`config.mk`:
```
export PLATFORM = ihp-sg13g2
export DESIGN_NAME = layer_stream_tx_x
export DESIGN_NICKNAME = d
export VERILOG_FILES = /design/src/rtl/layer_stream_tx_x_pkg.sv /design/src/rtl/layer_stream_tx_x_memory1.sv /design/src/rtl/layer_stream_tx_x.sv
export SDC_FILE = /design/constraint.sdc
export NUM_CORES = 1
export LEC_CHECK = 0
export ABC_AREA = 1
export ABC_CLOCK_PERIOD_IN_PS = 2100
export BUFFER_PORTS_ARGS = -buffer_cell sg13g2_buf_2
export CAP_MARGIN = 20
export CORE_MARGIN = 22
export CORE_UTILIZATION = 65
export DETAILED_ROUTE_END_ITERATION = 12
export PLACE_DENSITY = 0.94
export SKIP_LAST_GASP = 1
export SYNTH_ARGS = -nofsm -noshare
export SYNTH_HDL_FRONTEND = slang
export SYNTH_SLANG_ARGS = --single-unit
```
`constraint.sdc`:
```
create_clock -name clk -period 2.1 [get_ports clk]
set_input_delay 0.21 -clock clk [delete_from_list [all_inputs] [get_ports clk]]
set_output_delay 0.21 -clock clk [all_outputs]
set_load 0.05 [all_outputs]
```
`src/rtl/layer_stream_tx_x_pkg.sv`:
```
// Shared defaults and state encoding for layer-input stream transmitters.
package layer_stream_tx_x_pkg;
  localparam int LST_WIDTH = 16;
  localparam int LST_LEN   = 24;
  localparam int LST_ADDR  = 5;

  typedef enum logic {
    IDLE   = 1'b0,
    STREAM = 1'b1
  } tx_state_t;
endpackage

```
`src/rtl/layer_stream_tx_x_memory1.sv`:
```
// Single-port vector store: synchronous write, registered read that holds its
// value until the next read is issued.
module memory1
  import layer_stream_tx_x_pkg::*;
#(
  parameter int WIDTH = LST_WIDTH,
  parameter int LEN   = LST_LEN,
  parameter int ADDR  = LST_ADDR
) (
  input  logic             clk,
  input  logic             we,
  input  logic             re,
  input  logic [ADDR-1:0]  addr,
  input  logic [WIDTH-1:0] wdata,
  output logic [WIDTH-1:0] rdata
);

  logic [WIDTH-1:0] mem_q [LEN];
  logic [WIDTH-1:0] rdata_q;

  always_ff @(posedge clk) begin
    if (we) mem_q[addr] <= wdata;
    if (re) rdata_q <= mem_q[addr];
  end

  assign rdata = rdata_q;

endmodule

```
`src/rtl/layer_stream_tx_x.sv`:
```
// Streams a stored LEN-word vector over a valid/ready handshake, one word per
// cycle when the receiver keeps up, holding data stable under back-pressure.
module layer_stream_tx_x
  import layer_stream_tx_x_pkg::*;
#(
  parameter int WIDTH = LST_WIDTH,
  parameter int LEN   = LST_LEN,
  parameter int ADDR  = LST_ADDR
) (
  input  logic                    clk,
  input  logic                    reset,
  input  logic                    wr_en,
  input  logic [ADDR-1:0]         wr_addr,
  input  logic [WIDTH-1:0]        wr_data,
  input  logic                    start,
  output logic                    busy,
  output logic                    done,
  output logic signed [WIDTH-1:0] m_data_out_x,
  output logic                    m_valid_x,
  input  logic                    m_ready_x
);

  localparam int CW = ADDR + 1;
  localparam logic [CW-1:0] LEN_C = CW'(LEN);
  localparam logic [CW-1:0] ONE_C = CW'(1);

  tx_state_t state_q, state_d;
  logic [CW-1:0] rd_ptr_q, rd_ptr_d;
  logic [CW-1:0] hs_cnt_q, hs_cnt_d;
  logic dv_q, dv_d;
  logic skid_vld_q, skid_vld_d;
  logic signed [WIDTH-1:0] skid_q, skid_d;
  logic done_q, done_d;

  logic mem_we, mem_re, issue, hs;
  logic [ADDR-1:0] mem_addr;
  logic [WIDTH-1:0] mem_rdata;

  // The memory read register is the front entry; skid_q is the second entry.
  memory1 #(.WIDTH(WIDTH), .LEN(LEN), .ADDR(ADDR)) u_mem (
    .clk   (clk),
    .we    (mem_we),
    .re    (mem_re),
    .addr  (mem_addr),
    .wdata (wr_data),
    .rdata (mem_rdata)
  );

  assign mem_addr     = mem_we ? wr_addr : rd_ptr_q[ADDR-1:0];
  assign m_valid_x    = dv_q || skid_vld_q;
  assign hs           = m_valid_x && m_ready_x;
  assign m_data_out_x = skid_vld_q ? skid_q : (dv_q ? $signed(mem_rdata) : '0);
  assign busy         = (state_q == STREAM);
  assign done         = done_q;

  always_comb begin
    state_d    = state_q;
    rd_ptr_d   = rd_ptr_q;
    hs_cnt_d   = hs_cnt_q;
    dv_d       = dv_q;
    skid_vld_d = skid_vld_q;
    skid_d     = skid_q;
    done_d     = 1'b0;
    mem_we     = 1'b0;
    mem_re     = 1'b0;
    issue      = 1'b0;

    case (state_q)
      IDLE: begin
        if (wr_en && ({1'b0, wr_addr} < LEN_C)) mem_we = 1'b1;
        if (start) begin
          state_d    = STREAM;
          rd_ptr_d   = '0;
          hs_cnt_d   = '0;
          dv_d       = 1'b0;
          skid_vld_d = 1'b0;
        end
      end

      STREAM: begin
        // A new read overwrites the front entry, so it is only issued while the
        // skid slot is free to catch a front word the receiver does not take.
        issue = (rd_ptr_q < LEN_C) && !skid_vld_q;
        if (issue) begin
          mem_re   = 1'b1;
          rd_ptr_d = rd_ptr_q + ONE_C;
        end

        if (skid_vld_q) begin
          if (hs) skid_vld_d = 1'b0;
        end else begin
          if (dv_q && !hs && issue) begin
            skid_d     = $signed(mem_rdata);
            skid_vld_d = 1'b1;
          end
          if (issue)   dv_d = 1'b1;
          else if (hs) dv_d = 1'b0;
        end

        if (hs) begin
          hs_cnt_d = hs_cnt_q + ONE_C;
          if (hs_cnt_q == LEN_C - ONE_C) begin
            state_d = IDLE;
            done_d  = 1'b1;
          end
        end
      end

      default: state_d = IDLE;
    endcase
  end

  always_ff @(posedge clk or posedge reset) begin
    if (reset) begin
      state_q    <= IDLE;
      rd_ptr_q   <= '0;
      hs_cnt_q   <= '0;
      dv_q       <= 1'b0;
      skid_vld_q <= 1'b0;
      done_q     <= 1'b0;
    end else begin
      state_q    <= state_d;
      rd_ptr_q   <= rd_ptr_d;
      hs_cnt_q   <= hs_cnt_d;
      dv_q       <= dv_d;
      skid_vld_q <= skid_vld_d;
      done_q     <= done_d;
    end
  end

  // Skid data is qualified by skid_vld_q and needs no reset.
  always_ff @(posedge clk) begin
    skid_q <= skid_d;
  end

endmodule

```
==> results of run 1 <==
==> cells in the final DEF (no fill, tap or decap), drive strengths merged <==
| cell | synthesis | layout |
|---|---|---|
| nand4 | 16 | 16 |
| nor2 | 122 | 122 |
| buf | 206 | 423 |
| a21oi | 58 | 58 |
| nand3b | 1 | 1 |
| nand2 | 801 | 801 |
| a22oi | 33 | 33 |
| inv | 62 | 62 |
| tiehi | 1 | 416 |
| nor3 | 8 | 8 |
| nand2b | 3 | 3 |
| dfrbpq | 432 | 432 |
| nor2b | 81 | 81 |
| nand3 | 118 | 118 |
| nor4 | 1 | 1 |
| o21ai | 422 | 422 |
==> sequential cells by signal, summed over array words and instances (netlist names) <==
| signal | count |
|---|---|
| skid_vld_q | 1 |
| done | 1 |
| busy | 1 |
| u_mem.rdata | 16 |
| skid_q | 16 |
| u_mem.mem_q | 384 |
| dv_q | 1 |
| hs_cnt_q | 6 |
| rd_ptr_q | 6 |
==> final cells by class <==
class                   instances  share of cell area, %
tie cells                     416                  6.846
inverters                      62                 0.8270
flip-flops and latches        432                  47.99
repair buffers                358                  6.735
clock buffers                  65                  6.242
multi-input cells            1664                  31.36
==> final timing paths <==
kind / from / depth (start not counted) / to
max: busy / 15 / u_mem.rdata[3]
min reg2reg: skid_q[5] / 2 / skid_q[5]
min: wr_data[11] / 3 / u_mem.mem_q[5][11]
max in group asynchronous: reset / 4 / rd_ptr_q[4]
max reg2reg: busy / 15 / u_mem.rdata[3]
min in group asynchronous: reset / 2 / busy
==> worst register-to-register path: stages, from the launching register on <==
cell	delay (ns)
dfrbpq_1	0.19
nor2_2	0.09
nand2_2	0.16
nand2_2	0.06
nand2_2	0.11
buf_1	0.18
buf_1	0.22
buf_1	0.18
nand3_1	0.06
nand2_1	0.09
nor2_1	0.13
nor2b_1	0.07
nor2b_1	0.16
nand3_1	0.14
nor2b_2	0.08
nor2b_2	0.04
==> where the power goes <==
part | internal (mW) | switching [mW]
clock | 4.16 | 2.43
sequential | 12.2 | 0.265
combinational | 1.61 | 3.67
total | 17.9 | 6.37
==> cell families (layout without fill, tap and decap cells) <==
kind of cell / count (synthesis) / in the layout / synth area share, %
simple gates: 1151 / 1151 / 23.24
other cells: 1 / 416 / 0.01855
buf+inv: 268 / 485 / 10.55
compound gates: 513 / 513 / 12.10
flops: 432 / 432 / 54.10
==> routing by layer <==
layer,wire length (µm),vias to the layer above
Metal1,-,8896
Metal4,15470,77
Metal5,700,-
Metal3,37760,2010
Metal2,42940,9441
==> through the flow <==
step,std cells,cell area [µm²],TNS [ns],hold WS [ns]
floorplan,2780,42130,0,0.2593
global placement,2932,41340,0,0.2743
detailed placement,2932,41340,0,0.2797
CTS,2997,44090,0,0.08223
global route,2997,44100,-0.002313,0.08563
finish,2997,44100,0,0.1106
==> flow_summary.json, run 1 <==
{
  "worst_pin_slew_ns": 0.3556,
  "yosysSeqAreaShare_pct": 54.10,
  "startpoint_type": "flip-flop",
  "first_global_vias": 19280,
  "critPathArrivalTime_ns": 2.28,
  "antenna_found_initial": 0,
  "gp_congestion": 0.5161,
  "cp_top_family": "simple AND/OR/NAND/NOR gates",
  "diodes": 0,
  "fin_skew_ns": 0.01064,
  "max_freq_mhz": 486.6,
  "nets": 3023,
  "use_metal3_pct": 20.40,
  "crit_buf_inv": 3,
  "cp_max_fo": 8,
  "grt_pass1_wl_um": 145200,
  "fin_ws_ns": 0.04494,
  "route.vias.total": 20420,
  "ys_types": 29,
  "grt.busiest_layer": "Metal2",
  "slowest_delay_ns": 0.21,
  "grt_usage_pct": 14.78,
  "portBuffers": 44,
  "synth_most_common_cell": "nand2_1",
  "yosysWarnings": 1,
  "totalPowerFinal_mw": 24.30,
  "area_delta_synth_final_pct": 12.72,
  "synth_top_area_cell": "dfrbpq_1",
  "cts_tree": "done",
  "r2r_slack_ns": 0.04,
  "io_pins": 45,
  "netlist_area_mm2": 0.03912,
  "fp.dieH_um": 289.3,
  "core_area_mm2": 0.05922,
  "clk_latency_ns": 0.34,
  "slew_viol_final": 0,
  "path_cells": "nor2_2, nand2_2, nand2_2, nand2_2, buf_1, buf_1, buf_1, nand3_1, nand2_1, nor2_1, nor2b_1, nor2b_1, nand3_1, nor2b_2, nor2b_2",
  "synth_ff_type": "dfrbpq_1",
  "grt_overflow": 0,
  "die_area_mm2": 0.08371,
  "synthTopCellsByArea": "dfrbpq_1 54%, nand2_1 14%, o21ai_1 9.8%, buf_8 5.8%, nand3_1 2.7%",
  "use_metal2_pct": 37.13,
  "outcome": "complete, no violations",
  "drv_fanout": 0,
  "clockBufferDepth": 3,
  "post-cts-setup-buffer-count": 0,
  "synth_seq_cells": 432,
  "slew_headroom_pct": 85.82,
  "fill_cells": 2184,
  "cts_root_buf": "buf_8",
  "layout-drive-gt1-share_pct": 8.809,
  "powerDensity_mw_per_mm2": 551.1,
  "maxCapViolations": 0,
  "first_iter_violations": 2351,
  "hold_viol_final": 0,
  "clkSlewWorstSetupHoldPaths_ns": 0.03,
  "yosys-top-cells-count": "771 x nand2_1, 432 x dfrbpq_1, 422 x o21ai_1",
  "cts-buffers-inserted": 63,
  "critPathRequiredTime_ns": 2.33,
  "start_util_pct": 66.06,
  "peakVddDrop_mv": 20.34,
  "wl_um": 96870,
  "h-tree-depth": 3,
  "antenna_left": 0,
  "final_util_pct": 74.46,
  "crit_path_end_kind": "flip-flop",
  "drt_drc_violations_left": 0,
  "gr-usage-metal4_pct": 3.655,
  "multi_input_area_mm2": 0.01383,
  "regArea_mm2": 0.02116,
  "worstSetupPathType": "flip-flop to flip-flop",
  "setup_violations": 0,
  "rsz0062_at_grt": "true",
  "taps": 0,
  "netlist_instances": 2365,
  "row_count": 64,
  "grt_max_degree": 9,
  "fin_crit_ns": 2.055,
  "syn_avg_cell_area_um2": 16.54,
  "cts_sinks": 432,
  "hold_buffers": 0,
  "hpwlAfterDp_um": 62400,
  "drtPass1Iterations": 5,
  "finalCritPeriodShare_pct": 97.86,
  "synth_top_area_share_pct": 54.10,
  "die_x_um": 289.3,
  "ctsResizeCount": 0,
  "pre_cts_ws_ns": 0.09936,
  "critPathSlowestCell": "buf_1",
  "routed_via_density": 6.815,
  "hp-class": "primary input to flip-flop",
  "wire_per_inst_um": 32.32,
  "p_leak_nw": 1284
}
Note: power is estimated with default switching activity, not from simulation.
==> run 2, diff against run 1 <==
PLACE_DENSITY = 0.92   (was 0.94)
SYNTH_HIERARCHICAL = 1   (was unset)
==> run 2 against run 1 <==
Flip-flop and latch count did not move. Cell count rose by 1.1%. Via count fell by 6.4%. Sequential power barely moved. First-iteration DRC count fell by 29%. Non-clock buffer count rose by 27. Sequential share of layout area fell by 0.44 points. Synthesized cell count rose by 0.42%. Worst hold slack got worse by 0.033 ns. Clock power fell by 2%. Wire length fell by 12%. Fmax rose by 2.8%.
==> flow_summary.json, run 2 <==
{
  "antenna_found_initial": 0,
  "fp.dieH_um": 289.5,
  "yosysSeqAreaShare_pct": 54.03,
  "drv_fanout": 0,
  "reg2reg_from": "busy",
  "io_pins": 45,
  "syn_avg_cell_area_um2": 16.49,
  "cp_max_fo": 8,
  "startpoint_type": "flip-flop",
  "die_x_um": 289.5,
  "fin_crit_ns": 2.000,
  "fin_skew_ns": 0.009261,
  "min_to": "busy",
  "synth_top_area_cell": "dfrbpq_1",
  "finalSetupTns_ns": 0,
  "outcome": "complete, no violations",
  "clkPwrFrac_pct": 27.5,
  "netlist_area_mm2": 0.03917,
  "cp_num_cells": 13,
  "path_cells": "inv_2, nand3_1, buf_4, buf_1, nor2_1, a21oi_2, inv_2, nor3_1, buf_4, buf_1, nand2_2, buf_1, o21ai_1",
  "cp_top_family": "buffers and inverters",
  "hpwlAfterDp_um": 61080,
  "cts_root_buf": "buf_8",
  "synth_seq_cells": 432,
  "maxCapViolations": 0,
  "critPathArrivalTime_ns": 2.21,
  "p_sw_mw": 5.914,
  "critPathRequiredTime_ns": 2.31,
  "wire_per_inst_um": 28.09,
  "hold_buffers": 0,
  "comb_power_share_pct": 20.6,
  "layout-drive-gt1-share_pct": 7.819,
  "crit_path_end_kind": "flip-flop",
  "netlist_instances": 2375,
  "reg2reg_to": "u_mem/mem_q[4][12]",
  "core_area_mm2": 0.05934,
  "area_delta_synth_final_pct": 13.62,
  "switching_share_pct": 25.03,
  "r2r_slack_ns": 0.10,
  "max_freq_mhz": 500.0,
  "p_leak_nw": 1237,
  "largest_reg_flops": 384,
  "slew_viol_final": 0,
  "yosysWarnings": 4,
  "powerDensity_mw_per_mm2": 531.0,
  "final_cell_mix": "732 x nand2_1, 432 x dfrbpq_1, 423 x o21ai_1, 416 x tiehi, 260 x buf_1",
  "hold_viol_final": 0,
  "antenna_left": 0,
  "slew_headroom_pct": 86.23,
  "portBuffers": 44,
  "grt_usage_pct": 12.93,
  "nets": 3057,
  "drtPass1Iterations": 5,
  "synth_most_common_cell": "nand2_1",
  "final_common_cell": "nand2_1",
  "wl_um": 85130,
  "synth_top_area_share_pct": 54.03,
  "clockBufferDepth": 3,
  "row_count": 64,
  "grt_overflow": 0,
  "slowest_delay_ns": 0.21,
  "synth_ff_type": "dfrbpq_1",
  "start_util_pct": 66.01,
  "drt_drc_violations_left": 0,
  "die_area_mm2": 0.08380,
  "largest_register": "u_mem/mem_q",
  "p_int_mw": 17.72,
  "synthTopCellsByArea": "dfrbpq_1 54%, nand2_1 14%, o21ai_1 9.8%, buf_8 3.4%, nand3_1 3.3%",
  "gp_congestion": 0.5131,
  "hold_depth": 3,
  "crit_buf_inv": 7,
  "yosys-top-cells-count": "732 x nand2_1, 432 x dfrbpq_1, 423 x o21ai_1",
  "ys_types": 29,
  "min-delay-start": "start",
  "hp-class": "primary input to flip-flop",
  "h-tree-depth": 3,
  "whs_ns": 0.07729,
  "critPathSlowestCell": "nand2_2",
  "seq_power_share_pct": 51.9,
  "cts_tree": "done",
  "rsz0062_at_grt": "true",
  "routed_via_density": 6.305,
  "timing.critical_path.mode_cell": "buf_1",
  "setup_violations": 0,
  "cts-buffers-inserted": 63,
  "route.vias.total": 19110,
  "worstSetupPathType": "flip-flop to flip-flop",
  "first_global_vias": 17970,
  "clk_latency_ns": 0.34,
  "clkSlewWorstSetupHoldPaths_ns": 0.03,
  "cts_sinks": 432,
  "grt_pass1_wl_um": 128900,
  "first_iter_violations": 1666,
  "grt_max_degree": 9,
  "worst_pin_slew_ns": 0.3453,
  "taps": 0,
  "rr_worst_depth": 13,
  "finalCritPeriodShare_pct": 95.23,
  "diodes": 0,
  "peakVddDrop_mv": 16.34
}
==> run 2: cell count changes after synthesis, sizes merged, moves of 2 or more <==
| cell | delta |
|---|---|
| a21oi | -17 |
| a22oi | +22 |
| buf | +2 |
| inv | +3 |
| mux2 | +2 |
| nand2 | -49 |
| nand2b | +15 |
| nand3 | +25 |
| nand4 | -13 |
| nor2 | -14 |
| nor2b | +24 |
| nor3 | +7 |
==> run 2: what timing repair did <==
item                       CTS  global route
setup endpoints to repair    1            48
gates resized for setup      1            11
setup buffers                1             4
pin swaps                    1             3
==> run 2: logic make-up after synthesis <==
group | share of synthesized area, %
multiplexers | 0.09265
buffers and inverters | 10.63
AND/OR/NAND/NOR | 22.93
other | 0.03706
flip-flops | 54.03
AO/OA/AOI/OAI | 12.28
==> run 2: final cells by class <==
class | instances | area (µm²)
clock buffers | 65 | 2752
fillers | 2345 | 14830
inverters | 65 | 401.0
multi-input cells | 1668 | 13860
flip-flops and latches | 432 | 21160
tie cells | 416 | 3019
repair buffers | 385 | 3308
==> run 2: worst max path at each step <==
stage	start	to	slack [ns]
after floorplan	busy	u_mem/mem_q[0][11]	0.30
after global placement	wr_addr[4]	u_mem/rdata[10]	-0.02
after detailed placement	wr_addr[4]	u_mem/rdata[10]	-0.10
after CTS	busy	u_mem/rdata[10]	0.03
after global routing	busy	u_mem/mem_q[0][15]	-0.02
final	busy	u_mem/mem_q[4][12]	0.10
==> run 2: power by group through the flow <==
stage	clock (mW)	sequential (mW)	combinational, mW
after floorplan	0	12.2	3.53
after detailed placement	0	12.3	4.61
after global routing	6.77	12.3	5.21
final	6.50	12.3	4.87
after global placement	0	12.3	4.46
after CTS	6.48	12.3	4.72
==> run 2: worst reg2reg max path: stages, from the launching register on <==
cell and delay [ns]:
dfrbpq_1 0.19, inv_2 0.04, nand3_1 0.04, buf_4 0.10, buf_1 0.19, nor2_1 0.08, a21oi_2 0.17, inv_2 0.08
nor3_1 0.13, buf_4 0.17, buf_1 0.15, nand2_2 0.21, buf_1 0.20, o21ai_1 0.11
==> run 2: stage by stage <==
| stage | utilization [%] | std cells | cell area, µm² | total power, mW | setup WS [ns] |
|---|---|---|---|---|---|
| after floorplan | - | 2789 | 42170 | 15.75 | 0.3008 |
| after global placement | 70.21 | 2961 | 41660 | 16.78 | -0.01661 |
| after detailed placement | 70.21 | 2961 | 41660 | 16.95 | -0.1002 |
| after CTS | 74.88 | 3027 | 44430 | 23.45 | 0.02642 |
| after global routing | 75.00 | 3031 | 44500 | 24.28 | -0.01923 |
| final | 75.00 | 3031 | 44500 | 23.63 | 0.1001 |
==> run 2: layer usage <==
metal	vias up	GRT usage (%)	wire length, µm
Metal2	8719	33.22	41180
Metal1	9009	-	-
Metal4	47	1.691	9683
Metal3	1334	18.53	33920
Metal5	-	0.05296	348
==> run 3, diff against run 2 <==
REMOVE_ABC_BUFFERS = 1   (was unset)
==> run 3 against run 2 <==
Global-route usage is 1.1 points higher. Clock skew is 0.0030 ns lower. Cell count hardly changed.
==> flow_summary.json, run 3 (synthesis gave the netlist of run 2 again) <==
{
  "clkPwrFrac_pct": 27.3,
  "startpoint_type": "flip-flop",
  "row_count": 64,
  "grt_usage_pct": 14.00,
  "regArea_mm2": 0.02116,
  "grt_pass1_wl_um": 139500,
  "die_x_um": 289.5,
  "final_common_cell": "nand2_1",
  "largest_reg_flops": 384,
  "powerDensity_mw_per_mm2": 535.1,
  "switching_share_pct": 25.64,
  "peakVddDrop_mv": 14.69,
  "fp.dieH_um": 289.5,
  "p_leak_nw": 1260,
  "wl_metal3_um": 35640,
  "wire_per_inst_um": 30.56,
  "final_cell_mix": "731 x nand2_1, 432 x dfrbpq_1, 423 x o21ai_1, 416 x tiehi, 221 x buf_1",
  "hp-class": "primary input to flip-flop",
  "wl_um": 92550,
  "largest_register": "u_mem/mem_q",
  "worstSetupPathType": "flip-flop to flip-flop",
  "portBuffers": 44,
  "fin_area_mm2": 0.04472,
  "die_area_mm2": 0.08380,
  "crit_path_end_kind": "flip-flop",
  "hold_viol_final": 0,
  "hpwlAfterDp_um": 60830,
  "setup_violations": 0,
  "area_delta_synth_final_pct": 14.16,
  "route.vias.total": 20140,
  "p_sw_mw": 6.133,
  "gp_congestion": 0.5042,
  "critPathArrivalTime_ns": 2.21,
  "reg2reg_from": "busy",
  "nets": 3054,
  "clkSlewWorstSetupHoldPaths_ns": 0.03,
  "cts_sinks": 432,
  "drv_fanout": 0,
  "p_int_mw": 17.79,
  "antenna_left": 0,
  "fin_skew_ns": 0.006240,
  "cp_max_fo": 6,
  "wl_metal2_um": 43110,
  "core_area_mm2": 0.05934,
  "io_pins": 45,
  "drtPass1Iterations": 5,
  "comb_power_share_pct": 21.3,
  "cts_root_buf": "buf_8",
  "placed_area_mm2": 0.04174,
  "crit_start": "busy",
  "drt_drc_violations_left": 0,
  "fin_crit_ns": 1.984,
  "h-tree-depth": 3,
  "finalCritPeriodShare_pct": 94.50,
  "finalSetupTns_ns": 0,
  "grt_overflow": 0,
  "wl_metal4_um": 13310,
  "slew_headroom_pct": 86.06,
  "routed_via_density": 6.650,
  "critPathRequiredTime_ns": 2.32,
  "first_global_vias": 18970,
  "grt_max_degree": 9,
  "multi_input_area_mm2": 0.01388,
  "slew_viol_final": 0,
  "outcome": "complete, no violations",
  "cts_tree": "done",
  "diodes": 0,
  "taps": 0,
  "maxCapViolations": 0,
  "clockBufferDepth": 3,
  "start_util_pct": 66.01,
  "antenna_found_initial": 0,
  "first_iter_violations": 2148,
  "max_freq_mhz": 503.9,
  "rsz0062_at_grt": "true",
  "fill_cells": 2190,
  "layout-drive-gt1-share_pct": 9.181,
  "worst_pin_slew_ns": 0.3496,
  "cts-buffers-inserted": 63,
  "seq_power_share_pct": 51.3,
  "min-delay-start": "start",
  "clk_latency_ns": 0.34
}
[run 3: per-stage QoR]
step / instances / utilization, % / hold slack, ns / setup slack [ns] / power (mW)
6_report: 3028 / 75.36 / 0.06116 / 0.1156 / 23.93
3_5_place_dp: 2950 / 70.35 / 0.2811 / -0.1815 / 16.99
4_1_cts: 3019 / 75.09 / 0.03395 / 0.03067 / 23.64
2_1_floorplan: 2581 / - / 0.2658 / -1.609 / 14.82
3_3_place_gp: 2950 / 70.35 / 0.2757 / -0.1156 / 16.79
5_1_grt: 3028 / 75.36 / 0.03223 / -0.005041 / 24.54
[run 3: area by class of cell]
type / instances / area share [%]
sequential: 432 / 47.33
tie: 416 / 6.752
clock buffer: 65 / 6.155
inverter: 65 / 0.9008
timing repair buffer: 382 / 7.831
multi-input combinational: 1668 / 31.03
[run 3: worst paths after layout]
kind | to | slack, ns | depth (start not counted)
min | busy | 0.06 | 3
min in group asynchronous | skid_vld_q | 0.15 | 2
max reg2reg | u_mem/rdata[10] | 0.12 | 16
max | u_mem/rdata[10] | 0.12 | 16
min reg2reg | u_mem/mem_q[21][2] | 0.29 | 2
max in group asynchronous | hs_cnt_q[5] | 1.46 | 4
[run 3: repair_timing]
action | in CTS | in global routing
setup buffers | 4 | 9
resized for setup | 6 | 21
pin swaps | 2 | 7
hold buffers | 0 | 0
setup endpoints to repair | 40 | 63
[run 3: critical path: stages, from the launching register on]
cell and delay (ns):
dfrbpq_1 0.18, inv_2 0.04, nand3_1 0.08, buf_4 0.11, mux2_2 0.21, nor2_2 0.09
buf_8 0.09, buf_2 0.12, buf_2 0.13, nand2_1 0.06, nand2_1 0.11, nor2_2 0.11
nor2_1 0.07, nor2_1 0.07, nand3_1 0.23, nor2b_1 0.13, nor2b_1 0.05
[run 3: per-layer routing]
layer / track usage (%) / share of wire (%) / vias to the layer above
Metal1: - / - / 9000
Metal2: 36.35 / 47 / 9227
Metal4: 2.793 / 14 / 71
Metal3: 19.08 / 39 / 1837
Metal5: 0 / 0.52 / -
[run 3: power groups by stage]
stage	combinational, mW	clock, mW	sequential [mW]
after floorplan	2.57	0	12.2
after global placement	4.47	0	12.3
after detailed placement	4.65	0	12.3
after CTS	4.87	6.50	12.3
after global routing	5.45	6.78	12.3
final	5.11	6.54	12.3
